`config.mk`:
```
export PLATFORM = asap7
export DESIGN_NAME = sha256_uart_framer
export DESIGN_NICKNAME = d
export VERILOG_FILES = /design/src/rtl/sha256_uart_framer.sv
export SDC_FILE = /design/constraint.sdc
export NUM_CORES = 1
export LEC_CHECK = 0
export ABC_AREA = 1
export BUFFER_PORTS_ARGS = -buffer_cell BUFx2_ASAP7_75t_R
export CAP_MARGIN = 20
export CORE_UTILIZATION = 30
export CORNER = TC
export DETAILED_ROUTE_END_ITERATION = 16
export GPL_ROUTABILITY_DRIVEN = 0
export SLEW_MARGIN = 20
export SYNTH_ARGS = -nofsm -noshare
export SYNTH_HDL_FRONTEND = slang
export SYNTH_SLANG_ARGS = --single-unit
```
`constraint.sdc`:
```
# times in ps, capacitances in fF
create_clock -name clk -period 2390 [get_ports clk]
set_input_delay 239 -clock clk [delete_from_list [all_inputs] [get_ports clk]]
set_output_delay 239 -clock clk [all_outputs]
set_load 2 [all_outputs]
```
`src/rtl/sha256_uart_framer.sv`:
```
// Length-framed command front end between the UART byte cores and a SHA-256 engine.
// Buffers the payload in a byte FIFO and returns the digest as hex ASCII or raw bytes, or a NAK.
module sha256_uart_framer #(
  parameter int unsigned LEN_BYTES    = 2,
  parameter int unsigned FIFO_DEPTH   = 16,
  parameter int unsigned DIGEST_BYTES = 32,
  parameter int unsigned APPEND_NL    = 1,
  parameter int unsigned TIMEOUT_CYC  = 2000000
) (
  input  logic         clk,
  input  logic         rst,
  input  logic [7:0]   rx_data_i,
  input  logic         rx_valid_i,
  output logic [7:0]   tx_data_o,
  output logic         tx_start_o,
  input  logic         tx_busy_i,
  output logic         hash_start_o,
  output logic [7:0]   hash_data_o,
  output logic         hash_valid_o,
  output logic         hash_last_o,
  input  logic         hash_ready_i,
  input  logic [255:0] hash_out_i,
  input  logic         hash_done_i,
  output logic         busy_o,
  output logic         err_ovf_o,
  output logic         err_tmo_o
);

  localparam int unsigned LW   = 8 * LEN_BYTES;
  localparam int unsigned AW   = $clog2(FIFO_DEPTH);
  localparam int unsigned NCHR = (APPEND_NL != 0) ? 2 * DIGEST_BYTES + 1 : 2 * DIGEST_BYTES;

  typedef enum logic [2:0] {
    StIdle, StLen, StPayload, StWaitDone, StSend, StSendGap, StNak, StDiscard
  } state_e;

  state_e         state_q, state_d;
  logic           hex_q, hex_d;
  logic [LW-1:0]  len_q, len_d, rx_cnt_q, rx_cnt_d, pop_cnt_q, pop_cnt_d;
  logic [2:0]     lcnt_q, lcnt_d;
  logic [AW:0]    wr_ptr_q, wr_ptr_d, rd_ptr_q, rd_ptr_d;
  logic [31:0]    tmo_q, tmo_d;
  logic [255:0]   digest_q, digest_d;
  logic [6:0]     idx_q, idx_d;
  logic           err_ovf_q, err_ovf_d, err_tmo_q, err_tmo_d, hs_q, hs_d;
  logic [7:0]     mem_q [FIFO_DEPTH];

  logic           push, pop, flush, full, empty, expect_rx, tmo_en, tmo_hit;
  logic [AW:0]    occ;
  logic [LW-1:0]  len_next;
  logic [7:0]     nib_base, byte_base, hex_chr, chr;
  logic [3:0]     nib;
  logic [6:0]     total;

  assign occ       = wr_ptr_q - rd_ptr_q;
  assign empty     = (occ == '0);
  assign full      = (occ == (AW + 1)'(FIFO_DEPTH));
  assign len_next  = (len_q << 8) | LW'(rx_data_i);
  assign expect_rx = (rx_cnt_q != len_q);

  assign hash_valid_o = (state_q == StPayload) && !empty;
  assign hash_data_o  = mem_q[rd_ptr_q[AW-1:0]];
  assign hash_last_o  = hash_valid_o && (pop_cnt_q == len_q - LW'(1));
  assign pop          = hash_valid_o && hash_ready_i;

  // Inter-byte timeout only runs while more bytes are still owed by the host.
  assign tmo_en  = (TIMEOUT_CYC != 0) && ((state_q == StLen) ||
                   (((state_q == StPayload) || (state_q == StDiscard)) && expect_rx));
  assign tmo_hit = tmo_en && !rx_valid_i && (tmo_q == 32'(TIMEOUT_CYC - 1));

  assign nib_base  = 8'd252 - 8'({idx_q, 2'b00});
  assign byte_base = 8'd248 - 8'({idx_q, 3'b000});
  assign nib       = digest_q[nib_base +: 4];
  assign hex_chr   = (nib < 4'd10) ? 8'h30 + {4'h0, nib} : 8'h57 + {4'h0, nib};
  assign total     = hex_q ? 7'(NCHR) : 7'(DIGEST_BYTES);
  assign chr       = !hex_q ? digest_q[byte_base +: 8] :
                     (idx_q == 7'(2 * DIGEST_BYTES)) ? 8'h0a : hex_chr;

  assign busy_o       = (state_q != StIdle);
  assign err_ovf_o    = err_ovf_q;
  assign err_tmo_o    = err_tmo_q;
  assign hash_start_o = hs_q;

  always_comb begin
    state_d   = state_q;
    hex_d     = hex_q;
    len_d     = len_q;
    lcnt_d    = lcnt_q;
    rx_cnt_d  = rx_cnt_q;
    pop_cnt_d = pop_cnt_q;
    digest_d  = digest_q;
    idx_d     = idx_q;
    err_ovf_d = err_ovf_q;
    err_tmo_d = err_tmo_q;
    hs_d      = 1'b0;
    push      = 1'b0;
    flush     = 1'b0;
    tx_start_o = 1'b0;
    tx_data_o  = 8'h00;
    tmo_d     = (rx_valid_i || !tmo_en) ? 32'd0 : tmo_q + 32'd1;

    case (state_q)
      StIdle: begin
        if (rx_valid_i && ((rx_data_i == 8'h01) || (rx_data_i == 8'h02))) begin
          hex_d     = (rx_data_i == 8'h01);
          err_ovf_d = 1'b0;
          err_tmo_d = 1'b0;
          len_d     = '0;
          lcnt_d    = '0;
          rx_cnt_d  = '0;
          pop_cnt_d = '0;
          state_d   = StLen;
        end
      end
      StLen: begin
        if (tmo_hit) begin
          err_tmo_d = 1'b1;
          state_d   = StNak;
        end else if (rx_valid_i) begin
          len_d  = len_next;
          lcnt_d = lcnt_q + 3'd1;
          if (lcnt_q == 3'(LEN_BYTES - 1)) begin
            if (len_next == '0) begin
              state_d = StNak;
            end else begin
              hs_d    = 1'b1;
              state_d = StPayload;
            end
          end
        end
      end
      StPayload: begin
        if (pop) begin
          pop_cnt_d = pop_cnt_q + LW'(1);
          if (pop_cnt_q == len_q - LW'(1)) state_d = StWaitDone;
        end
        if (tmo_hit) begin
          err_tmo_d = 1'b1;
          flush     = 1'b1;
          state_d   = StNak;
        end else if (rx_valid_i && expect_rx) begin
          rx_cnt_d = rx_cnt_q + LW'(1);
          if (full && !pop) begin
            err_ovf_d = 1'b1;
            flush     = 1'b1;
            state_d   = (rx_cnt_q + LW'(1) == len_q) ? StNak : StDiscard;
          end else begin
            push = 1'b1;
          end
        end
      end
      StDiscard: begin
        if (tmo_hit) begin
          err_tmo_d = 1'b1;
          state_d   = StNak;
        end else if (rx_valid_i && expect_rx) begin
          rx_cnt_d = rx_cnt_q + LW'(1);
          if (rx_cnt_q + LW'(1) == len_q) state_d = StNak;
        end
      end
      StWaitDone: begin
        if (hash_done_i) begin
          digest_d = hash_out_i;
          idx_d    = '0;
          state_d  = StSend;
        end
      end
      StSend: begin
        if (!tx_busy_i) begin
          if (idx_q == total) begin
            state_d = StIdle;
          end else begin
            tx_start_o = 1'b1;
            tx_data_o  = chr;
            idx_d      = idx_q + 7'd1;
            state_d    = StSendGap;
          end
        end
      end
      StSendGap: state_d = StSend;
      StNak: begin
        if (!tx_busy_i) begin
          tx_start_o = 1'b1;
          tx_data_o  = 8'h15;
          state_d    = StIdle;
        end
      end
      default: state_d = StIdle;
    endcase

    wr_ptr_d = push ? wr_ptr_q + (AW + 1)'(1) : wr_ptr_q;
    rd_ptr_d = pop  ? rd_ptr_q + (AW + 1)'(1) : rd_ptr_q;
    if (flush) begin
      wr_ptr_d = '0;
      rd_ptr_d = '0;
    end
  end

  always_ff @(posedge clk or posedge rst) begin
    if (rst) begin
      state_q   <= StIdle;
      hex_q     <= 1'b0;
      len_q     <= '0;
      lcnt_q    <= '0;
      rx_cnt_q  <= '0;
      pop_cnt_q <= '0;
      wr_ptr_q  <= '0;
      rd_ptr_q  <= '0;
      tmo_q     <= '0;
      digest_q  <= '0;
      idx_q     <= '0;
      err_ovf_q <= 1'b0;
      err_tmo_q <= 1'b0;
      hs_q      <= 1'b0;
    end else begin
      state_q   <= state_d;
      hex_q     <= hex_d;
      len_q     <= len_d;
      lcnt_q    <= lcnt_d;
      rx_cnt_q  <= rx_cnt_d;
      pop_cnt_q <= pop_cnt_d;
      wr_ptr_q  <= wr_ptr_d;
      rd_ptr_q  <= rd_ptr_d;
      tmo_q     <= tmo_d;
      digest_q  <= digest_d;
      idx_q     <= idx_d;
      err_ovf_q <= err_ovf_d;
      err_tmo_q <= err_tmo_d;
      hs_q      <= hs_d;
    end
  end

  always_ff @(posedge clk) begin
    if (push) mem_q[wr_ptr_q[AW-1:0]] <= rx_data_i;
  end

endmodule

```
* After elaboration in Yosys (flattened, before gate mapping) *
Memory sizes are Yosys's and may differ from the RTL's.
Cells that the tools add are included.
W data, S select, Z words.

cells by class
  eq/ne operators = 35
  order comparisons = 1
  shift-type cells = 2
  multiplexer cells = 75
  reductions and logical operators = 39
  $add $sub $neg = 13
  bitwise operators = 1

operators with widths
  operator                 count
  $shiftx A256 B9 Y4       1
  $shiftx A256 B9 Y8       1
  $mux W16                 6
  $pmux W16 S2             3
  $mux W3                  20
  $mux W8                  5
  $add A16 B1 Y16 const B  2
  $add A32 B1 Y32 const B  1
  $eq A16 B16 Y1           2
  $eq A32 B21 Y1 const B   1
  $mux W32                 1
  $mux W7                  4
  $mux W5                  5
  $mux W1                  24
  $pmux W3 S8              1
  $ne A2 B2 Y1 const B     10
  $logic_not A16 Y1        1
  $ne A16 B16 Y1           1
  $or A16 B8 Y16           1
  $pmux W8 S2              1
  $sub A16 B1 Y16 const B  1
  $sub A8 B8 Y8 const A    2
  $pmux W7 S2              1
  $reduce_bool A2 Y1       7
  other kinds (33)         64

word-level totals
  input bits = 270
  RAM bits = 128
  register bits = 363
  memories = 1
  output and inout bits = 23
  word-level logic and storage cells = 181

memory list
  memory  words  bits a word  read ports  clocked after memory_dff  wr ports  line  RTL
  mem_q   16     8            1           0                         1         46    logic [7:0] mem_q [FIFO_DEPTH];

* Longest topological paths before layout *
Gate-level depths: netlist of the first run.

  depth after elaboration = 13
  mapped depth = 16
  mapped depth without buffers = 15

* Least setup slack after synthesis of the first run *
No wires, ideal clock.

  kind = register -> output
  from = reg idx_q[0]
  to = out tx_data_o[5]
  path buffers = 4
  data required time = 2151.0 ps
  setup slack = 1774.4 ps
  data arrival time = 376.6 ps
  stages on the path, launching flop included = 11
  path through = DFFASRHQNx1 > INVx1 > BUFx2 > BUFx2 > BUFx2 > BUFx2 > AOI211x1 > OR3x1 > AO21x1 > AO221x1 > AOI21x1

on the way
  word-level cells in the longest chain between the ends = 9
  elaborated cells between the ends (all ways) = 15
  those cells by class = add/sub: 4; order compare: 1; eq/ne: 2; shift: 2; mux: 6

RTL lines
  what                                         line  RTL
  from (decl)                                  44    logic [6:0] idx_q, idx_d;
  from (signal assigned)                       226   idx_q <= idx_d;
  $sub A8 B8 Y8                                71    assign nib_base = 8'd252 - 8'({idx_q, 2'b00});
  $shiftx A256 B9 Y4                           73    assign nib = digest_q[nib_base +: 4];
  $add A7 B4 Y8, or another cell as far along  74    assign hex_chr = (nib < 4'd10) ? 8'h30 + {4'h0, nib} : 8'h57 + {4'h0, nib};
  $mux W8                                      74
  $mux W8                                      77    (idx_q == 7'(2 * DIGEST_BYTES)) ? 8'h0a : hex_chr;
  $mux W8                                      76    assign chr = !hex_q ? digest_q[byte_base +: 8] :
  $mux W8 (*)                                  170   if (idx_q == total) begin
  $mux W8 (*)                                  169   if (!tx_busy_i) begin
  $pmux W8 S2 (*)                              102   case (state_q)
  to (decl)                                    14    output logic [7:0] tx_data_o,

Mark *: on every way between the ends. The rest lies on a longest branch, timed or not.

* Final worst setup path of the first run *
  from = reg idx_q[2]
  to = out tx_data_o[0]

Same word-level chain as after synthesis.

==> results.cfg, run 1 <==
[drt]
via_count = 32600
drc = 0
dr.pass1.iters = 4
routed_wl_um = 12500
drtAntennaViolNets = 0
wl_per_cell_um = 2.946
first_iter_violations = 1019
via_per_inst = 7.683

[setup_path]
startpoint_type = flop
required_ps = 2151
worstPathMaxFanout = 72
cp.arrival_ps = 691
endpoint_kind = output pin
crit_type = flop to output pin

[pwr]
swShare = 0.4200
netSwitchingPower_w = 0.0005704
pwr-share-comb = 0.504
power_frac_clock = 0.140
p_total_w = 0.001358
pwr-share-seq = 0.356
leakagePower_nw = 355.4
power_density_mw_per_mm2 = 2782
irDropWorstVdd_mv = 1.470
internal_power_w = 0.0007874

[placement]
dp_cells = 4176
portBuffers = 292
hpwl_um = 9128
place_ws_ps = 1580

[status]
status = complete, no violations

[timing]
rsz0062_at_grt = no
fin_ws_ps = 1460
setup-tns-final_ps = 0
setup_viol = 0
skew_ps = 13.80
max_slew_margin = 0.2407
fmax_mhz = 1075
slew_violations = 0
post-route-min-period_ps = 930.5
timing.final.crit_share = 0.3893
hold_viol = 0
worst_pin_slew_ps = 243.0

[cts]
cts.hold.buffers_added = 0
clock_latency_ps = 111
postCtsSetupBuffers = 0
cts_tree = done
cts_htree_levels = 1
clk_path_buf_depth = 3
clock_sinks = 491
cts-root-buf = BUFx8
clkSlewWorstSetupHoldPaths_ps = 19
numCtsBuffers = 30
cts-resized-gates = 0

[die]
boundaryPins = 293
dieWidth_um = 40.36
die_h_um = 40.36
start_util = 0.3028
row_count = 141
fp.dieArea_mm2 = 0.001629
coreArea_mm2 = 0.001458

[final_layout]
final_cell_count_no_fill = 4243
fill_cells = 6922
area_delta_synth_final_pct = 10.61
antenna_cells = 0
fin_nets = 4136
final_util = 0.3349
drive_gt1_frac = 0.1823

[global_routing]
grt_max_degree = 193
grt_pass1_vias = 28020
gr-usage-m4 = 0.03871
busiest_layer = M2
track_usage = 0.08919
grt_use_m2 = 0.2275
grt_first_pass_wirelength_um = 17860
grt_util_m3 = 0.1594
overflow = 0

[logic_synthesis]
yosysSeqAreaShare = 0.3964
synth_flop_cell = DFFASRHQNx1
netlist_area_um2 = 441.3
synthDistinctLibCells = 41
async_flop_share = 0.7393
ys_ff_latch = 491
synthCells = 3389
ys_warn_count = 1
avgSynthCellArea_um2 = 0.1302

[worst_hold_path]
hp-class = flop to flop

[flow_run]
maxCapViolCount = 0
## per-stage QoR
stage / hold WS (ps) / instance area (µm²)
final: 50.75 / 488.2
after global routing: 51.85 / 488.2
after floorplan: 49.34 / 457.2
after detailed placement: 51.46 / 470.5
after CTS: 51.41 / 483.6
after global placement: 50.99 / 470.5
## cells in the mapped netlist (all sizes together) (103+ instances only)
cell / n / share of area
AND3: 263 / 0.052
AO21: 489 / 0.097
AOI21: 114 / 0.030
BUF: 244 / 0.048
DFFASRHQN: 363 / 0.31
DFFHQN: 128 / 0.085
INV: 321 / 0.032
NAND2: 362 / 0.073
NOR2: 370 / 0.076
OA21: 128 / 0.030
OAI21: 198 / 0.052
OR3: 103 / 0.020
## state kept, by name (all words and copies together) (netlist names), 3 cells and up
name and cells:
mem_q 128, idx_q 7, state_q 3, len_q 16
rx_cnt_q 16, pop_cnt_q 16, digest_q 256, rd_ptr_q 5
wr_ptr_q 5, tmo_q 32, lcnt_q 3
## layout by cell type (no fill, tap or decap), drive strengths merged, types with 103 or more instances in the layout
cell         n
AND3       263
AO21       489
AOI21      114
BUF        366
DFFASRHQN  363
DFFHQN     128
INV        333
NAND2      362
NOR2       370
OA21       128
OAI21      198
OR3        103
TIEHI      363
## power by group through the flow
stage | clock (W) | combinational (W) | sequential (W)
finish | 0.000191 | 0.000684 | 0.000484
global route | 0.000201 | 0.000715 | 0.000489
CTS | 0.000193 | 0.000672 | 0.000483
detailed placement | 0 | 0.000670 | 0.000489
global placement | 0 | 0.000666 | 0.000489
floorplan | 0 | 0.000607 | 0.000461
## kinds of logic (layout without fill, tap and decap cells)
logic type	after synthesis	count (layout)	synth area share
flip-flops	491	491	0.3964
AO/OA/AOI/OAI	1059	1059	0.2501
XOR/XNOR	55	55	0.02002
other	1	363	0.00009911
buffers and inverters	565	704	0.07972
AND/OR/NAND/NOR	1218	1218	0.2537
## critical path, cell delays in order, from the launching register on
cell,delay [ps]
DFFASRHQNx1,72
BUFx3,100
AND2x2,78
INVx1,63
AO21x1,39
NAND3x1,22
OAI21x1,16
AOI21x1,19
NOR2x1,15
NOR2x1,30
OAI21x1,26
NOR2x1,21
AOI21x1,13
AOI21x1,18
BUFx2,27
## cell type report
class / count / area (µm²) / area share
multi-input cells: 2332 / 231.2 / 0.4736
flip-flops and latches: 491 / 174.9 / 0.3583
repair buffers: 327 / 28.52 / 0.05842
tie cells: 363 / 15.88 / 0.03252
inverters: 321 / 14.30 / 0.02930
clock buffers: 39 / 10.40 / 0.02129
well taps: 353 / 10.29 / 0.02109
clock inverters: 17 / 2.668 / 0.005466
## final timing paths
kind | slack (ps) | cells past startpoint | startpoint | to
setup reg to reg | 1689 | 15 | rd_ptr_q[0] | pop_cnt_q[6]
min in group asynchronous | 131 | 2 | rst | digest_q[175]
setup / recovery | 1460 | 14 | idx_q[2] | tx_data_o[0]
hold reg to reg | 51 | 1 | mem_q[7][6] | mem_q[7][6]
hold / removal | 51 | 1 | mem_q[7][6] | mem_q[7][6]
max in group asynchronous | 1942 | 7 | rst | rx_cnt_q[9]
## layer usage
layer / part of all wire / routed length (µm) / up-vias
M1: - / - / 11900
M2: 0.41 / 5094 / 18400
M3: 0.43 / 5424 / 2071
M4: 0.13 / 1665 / 223
M5: 0.025 / 316 / 0
M6: 0 / 0 / 0
M7: 0 / 0 / -
Note: power is estimated with default switching activity, not from simulation.
==> run 2, diff against run 1 <==
==> constraint.sdc (replaced) <==
# times in ps, capacitances in fF
create_clock -name clk -period 750 [get_ports clk]
set_input_delay 75 -clock clk [delete_from_list [all_inputs] [get_ports clk]]
set_output_delay 75 -clock clk [all_outputs]
set_load 2 [all_outputs]
==> results.cfg, run 2 (synthesized netlist as in run 1, its figures left out) <==
[status]
status = complete, no violations

[final_layout]
top_register = digest_q
largest_reg_flops = 256
fin_nets = 4458
drive_gt1_frac = 0.2448
final_cell_count_no_fill = 4565
area_delta_synth_final_pct = 15.39
antenna_cells = 0
final_cell_mix = BUFx2 (611), AO21x1 (486), DFFASRHQNx1 (363), TIEHIx1 (363), NAND2x1 (356)
layout_commonest_cell = BUFx2

[drt]
m4_length_um = 1460
drc = 0
dr.pass1.iters = 4
wl_per_cell_um = 2.761
via_count = 34310
drtAntennaViolNets = 0
m2Wirelength_um = 5372
via_per_inst = 7.517
routed_wl_um = 12600
m3_length_um = 5442
first_iter_violations = 998

[timing]
post-route-min-period_ps = 720.8
hold_viol = 0
skew_ps = 12.17
max_slew_margin = 0.2802
timing.final.crit_share = 0.9611
worst_pin_slew_ps = 230.3
setup_viol = 0
fin_ws_ps = 29.20
slew_violations = 0
setup-tns-final_ps = 0
fmax_mhz = 1387
rsz0062_at_grt = no
hold-worst-slack_ps = 4.652

[global_routing]
grt_max_degree = 193
overflow = 0
track_usage = 0.09024
grt_pass1_vias = 29860
grt_first_pass_wirelength_um = 18300

[cts]
clock_latency_ps = 108
cts-root-buf = BUFx8
postCtsSetupBuffers = 0
cts-resized-gates = 0
clock_sinks = 491
numCtsBuffers = 30
cts_tree = done
clkSlewWorstSetupHoldPaths_ps = 19
cts.hold.buffers_added = 312
cts_htree_levels = 1
clk_path_buf_depth = 3

[setup_path]
max_stage_delay_ps = 75
crit_type = flop to output pin
startpoint_type = flop
required_ps = 675
worstPathMaxFanout = 80
endpoint_kind = output pin
path_cells = BUFx10, BUFx24, NAND2x1, OA21x2, OA21x2, OA21x2, AOI21x1, NOR2x1, NOR2x1, OAI21x1, NOR2x1, AOI21x1, AOI21x1, BUFx2
cp_slowest_cell = DFFASRHQNx1
cp.arrival_ps = 646

[pwr]
power_density_mw_per_mm2 = 8544
irDropWorstVdd_mv = 4.004
leakagePower_nw = 373.4

[die]
fp.dieArea_mm2 = 0.001629
die_h_um = 40.36
row_count = 141
coreArea_mm2 = 0.001458
start_util = 0.3028
dieWidth_um = 40.36
boundaryPins = 293

[placement]
portBuffers = 292
hpwl_um = 9261
dp_cells = 4187
place_ws_ps = 193.5

[worst_hold_path]
hp-class = input port to flop

[flow_run]
maxCapViolCount = 0
[run 2: cell types whose count changed in the layout (fill, tap and decap cells not counted), moves of 3 or more]
cell / previous run / this run
BUFx10: 5 / 8
BUFx3: 18 / 24
BUFx6f: 3 / 8
BUFx2: 294 / 611
BUFx24: 9 / 4
INVx3: 5 / 9
[run 2: worst paths after layout]
path	from	endpoint	slack, ps	depth (start not counted)
min in group asynchronous	rst	digest_q[83]	17	4
min reg2reg	mem_q[3][6]	mem_q[3][6]	51	1
max reg2reg	rd_ptr_q[2]	pop_cnt_q[9]	195	12
max in group asynchronous	rst	pop_cnt_q[10]	471	6
max	idx_q[0]	tx_data_o[0]	29	14
min	hash_out_i[5]	digest_q[5]	5	3
[run 2: layout make-up]
| class | instances | area (µm²) |
|---|---|---|
| timing repair buffer | 649 | 50.24 |
| sequential | 491 | 174.9 |
| inverter | 321 | 14.36 |
| clock inverter | 17 | 1.939 |
| tie | 363 | 15.88 |
| tap | 353 | 10.29 |
| multi-input combinational | 2332 | 231.2 |
| fill | 7082 | 948.3 |
| clock buffer | 39 | 10.45 |
[run 2: through the flow]
stage / utilization / power [W] / instance area [µm²]
CTS: 0.3479 / 0.004331 / 507.1
detailed placement: 0.3238 / 0.003700 / 472.0
floorplan: - / 0.003399 / 457.2
finish: 0.3494 / 0.004351 / 509.3
global placement: 0.3238 / 0.003691 / 472.0
global route: 0.3494 / 0.004499 / 509.3
[run 2: power breakdown]
| group | internal [W] | switching, W |
|---|---|---|
| sequential | 0.00123 | 0.000312 |
| clock | 0.000305 | 0.000303 |
| combinational | 0.000988 | 0.00122 |
[run 2: worst max-delay path, delay by kind of cell, from the launching register on]
kind                   cells  cell delay (ps)
AND/OR/NAND/NOR            4              110
AO/OA/AOI/OAI              7              150
flip-flops                 1               75
buffers and inverters      3              126
[run 2: metal layers]
metal	share of wire	vias to the layer above	track usage
M1	-	12540	-
M6	0.00024	0	0
M3	0.43	2167	0.1616
M4	0.12	224	0.02854
M5	0.026	2	0.01528
M7	0	-	0
M2	0.43	19380	0.2398
==> run 3, diff against run 2 <==
--- a/config.mk
+++ b/config.mk
@@ -12,6 +12,7 @@
 export CORNER = TC
 export DETAILED_ROUTE_END_ITERATION = 16
 export GPL_ROUTABILITY_DRIVEN = 0
+export MAX_ROUTING_LAYER = M5
 export SLEW_MARGIN = 20
 export SYNTH_ARGS = -nofsm -noshare
 export SYNTH_HDL_FRONTEND = slang
==> results.cfg, run 3 (synthesized netlist as in run 1, its figures left out) <==
[status]
status = complete, no violations

[die]
start_util = 0.3028
dieWidth_um = 40.36
coreArea_mm2 = 0.001458
die_h_um = 40.36
fp.dieArea_mm2 = 0.001629
row_count = 141
boundaryPins = 293

[cts]
numCtsBuffers = 30
clock_latency_ps = 106
cts_tree = done
clock_sinks = 491
clkSlewWorstSetupHoldPaths_ps = 19
cts_htree_levels = 1
cts-resized-gates = 0
clk_path_buf_depth = 3
postCtsSetupBuffers = 0
cts.hold.buffers_added = 280
cts-root-buf = BUFx8

[pwr]
power_density_mw_per_mm2 = 8623
irDropWorstVdd_mv = 4.022
leakagePower_nw = 375.6

[setup_path]
cp-endpoint = tx_data_o[6]
worstPathMaxFanout = 72
required_ps = 675
cp.arrival_ps = 643
crit_type = flop to output pin
r2r-end = wr_ptr_q[4]
r2r_setup_slack_ps = 215
startpoint = idx_q[0]
reg2reg_depth = 10
r2r-start = rd_ptr_q[2]
endpoint_kind = output pin
startpoint_type = flop

[drt]
routed_wl_um = 12510
via_count = 33810
drc = 0
via_per_inst = 7.459
m2Wirelength_um = 5385
m4_length_um = 1359
wl_per_cell_um = 2.760
drtAntennaViolNets = 0
first_iter_violations = 874
m3_length_um = 5505
dr.pass1.iters = 4

[timing]
setup-tns-final_ps = 0
skew_ps = 12.33
fin_ws_ps = 31.96
timing.final.crit_share = 0.9574
rsz0062_at_grt = no
max_slew_margin = 0.2222
hold_viol = 0
slew_violations = 0
post-route-min-period_ps = 718.0
setup_viol = 0
fmax_mhz = 1393
worst_pin_slew_ps = 248.9

[placement]
place_area_um2 = 472.1
hpwl_um = 9151
dp_cells = 4187
portBuffers = 292
place_ws_ps = 191.7

[final_layout]
area_delta_synth_final_pct = 15.24
fin_nets = 4425
antenna_cells = 0
drive_gt1_frac = 0.2388
multi_input_area_um2 = 231.2
seq_area_um2 = 174.9
fill_cells = 7080
layout_commonest_cell = BUFx2
largest_reg_flops = 256
design_area_um2 = 508.6
final_cell_count_no_fill = 4532
final_cell_mix = BUFx2 (577), AO21x1 (486), DFFASRHQNx1 (363), TIEHIx1 (363), NAND2x1 (356)
final_util = 0.3489
top_register = digest_q

[global_routing]
track_usage = 0.1165
grt_max_degree = 193
grt_pass1_vias = 29140
overflow = 0
grt_first_pass_wirelength_um = 18140

[flow_run]
maxCapViolCount = 0

[worst_hold_path]
hold_start = hash_out_i[8]
hp-class = input port to flop
run 3: cell types whose count changed in the layout (fill, tap and decap cells not counted), sizes merged:
cell  before  now
INV      336  332
BUF      688  659
run 3: metal layers:
layer | global-route usage | share of wire | vias to the layer above
M7 | - | 0 | -
M6 | - | 0 | 0
M5 | 0.01232 | 0.021 | 0
M4 | 0.02708 | 0.11 | 215
M3 | 0.1628 | 0.44 | 2008
M2 | 0.2377 | 0.43 | 19110
M1 | - | - | 12480
run 3: area by class of cell:
| class | instances | area share |
|---|---|---|
| repair buffers | 616 | 0.09526 |
| inverters | 321 | 0.02824 |
| well taps | 353 | 0.02024 |
| multi-input cells | 2332 | 0.4545 |
| clock inverters | 13 | 0.003555 |
| flip-flops and latches | 491 | 0.3439 |
| tie cells | 363 | 0.03122 |
| clock buffers | 43 | 0.02302 |
run 3: through the flow:
| stage | hold slack, ps | total power [W] |
|---|---|---|
| global placement | 50.80 | 0.003686 |
| detailed placement | 51.39 | 0.003696 |
| floorplan | 49.34 | 0.003399 |
| CTS | 0.07711 | 0.004367 |
| finish | 6.586 | 0.004386 |
| global route | 0.6236 | 0.004535 |
run 3: power breakdown:
group / leakage, nW / internal, W / switching [W]
sequential: 88.6 / 0.00123 / 0.000310
combinational: 267 / 0.000990 / 0.00121
clock: 20.2 / 0.000340 / 0.000306
total: 376 / 0.00256 / 0.00183
run 3: worst min path at each step:
stage / endpoint / depth (start not counted)
floorplan: mem_q[11][5] / 1
detailed placement: mem_q[7][6] / 1
global route: digest_q[168] / 3
CTS: digest_q[244] / 3
finish: digest_q[8] / 3
global placement: mem_q[7][1] / 1
run 3: critical path: stages, from the launching register on:
cell and delay [ps]:
DFFASRHQNx1 75, INVx4 60, BUFx6f 62, NOR2x1 31
OR3x1 34, AND3x1 18, OAI21x1 16, NAND3x1 14
NOR2x1 16, NOR2x1 26, OAI21x1 34, NOR2x1 23
INVx1 15, OAI22x1 15, BUFx2 27
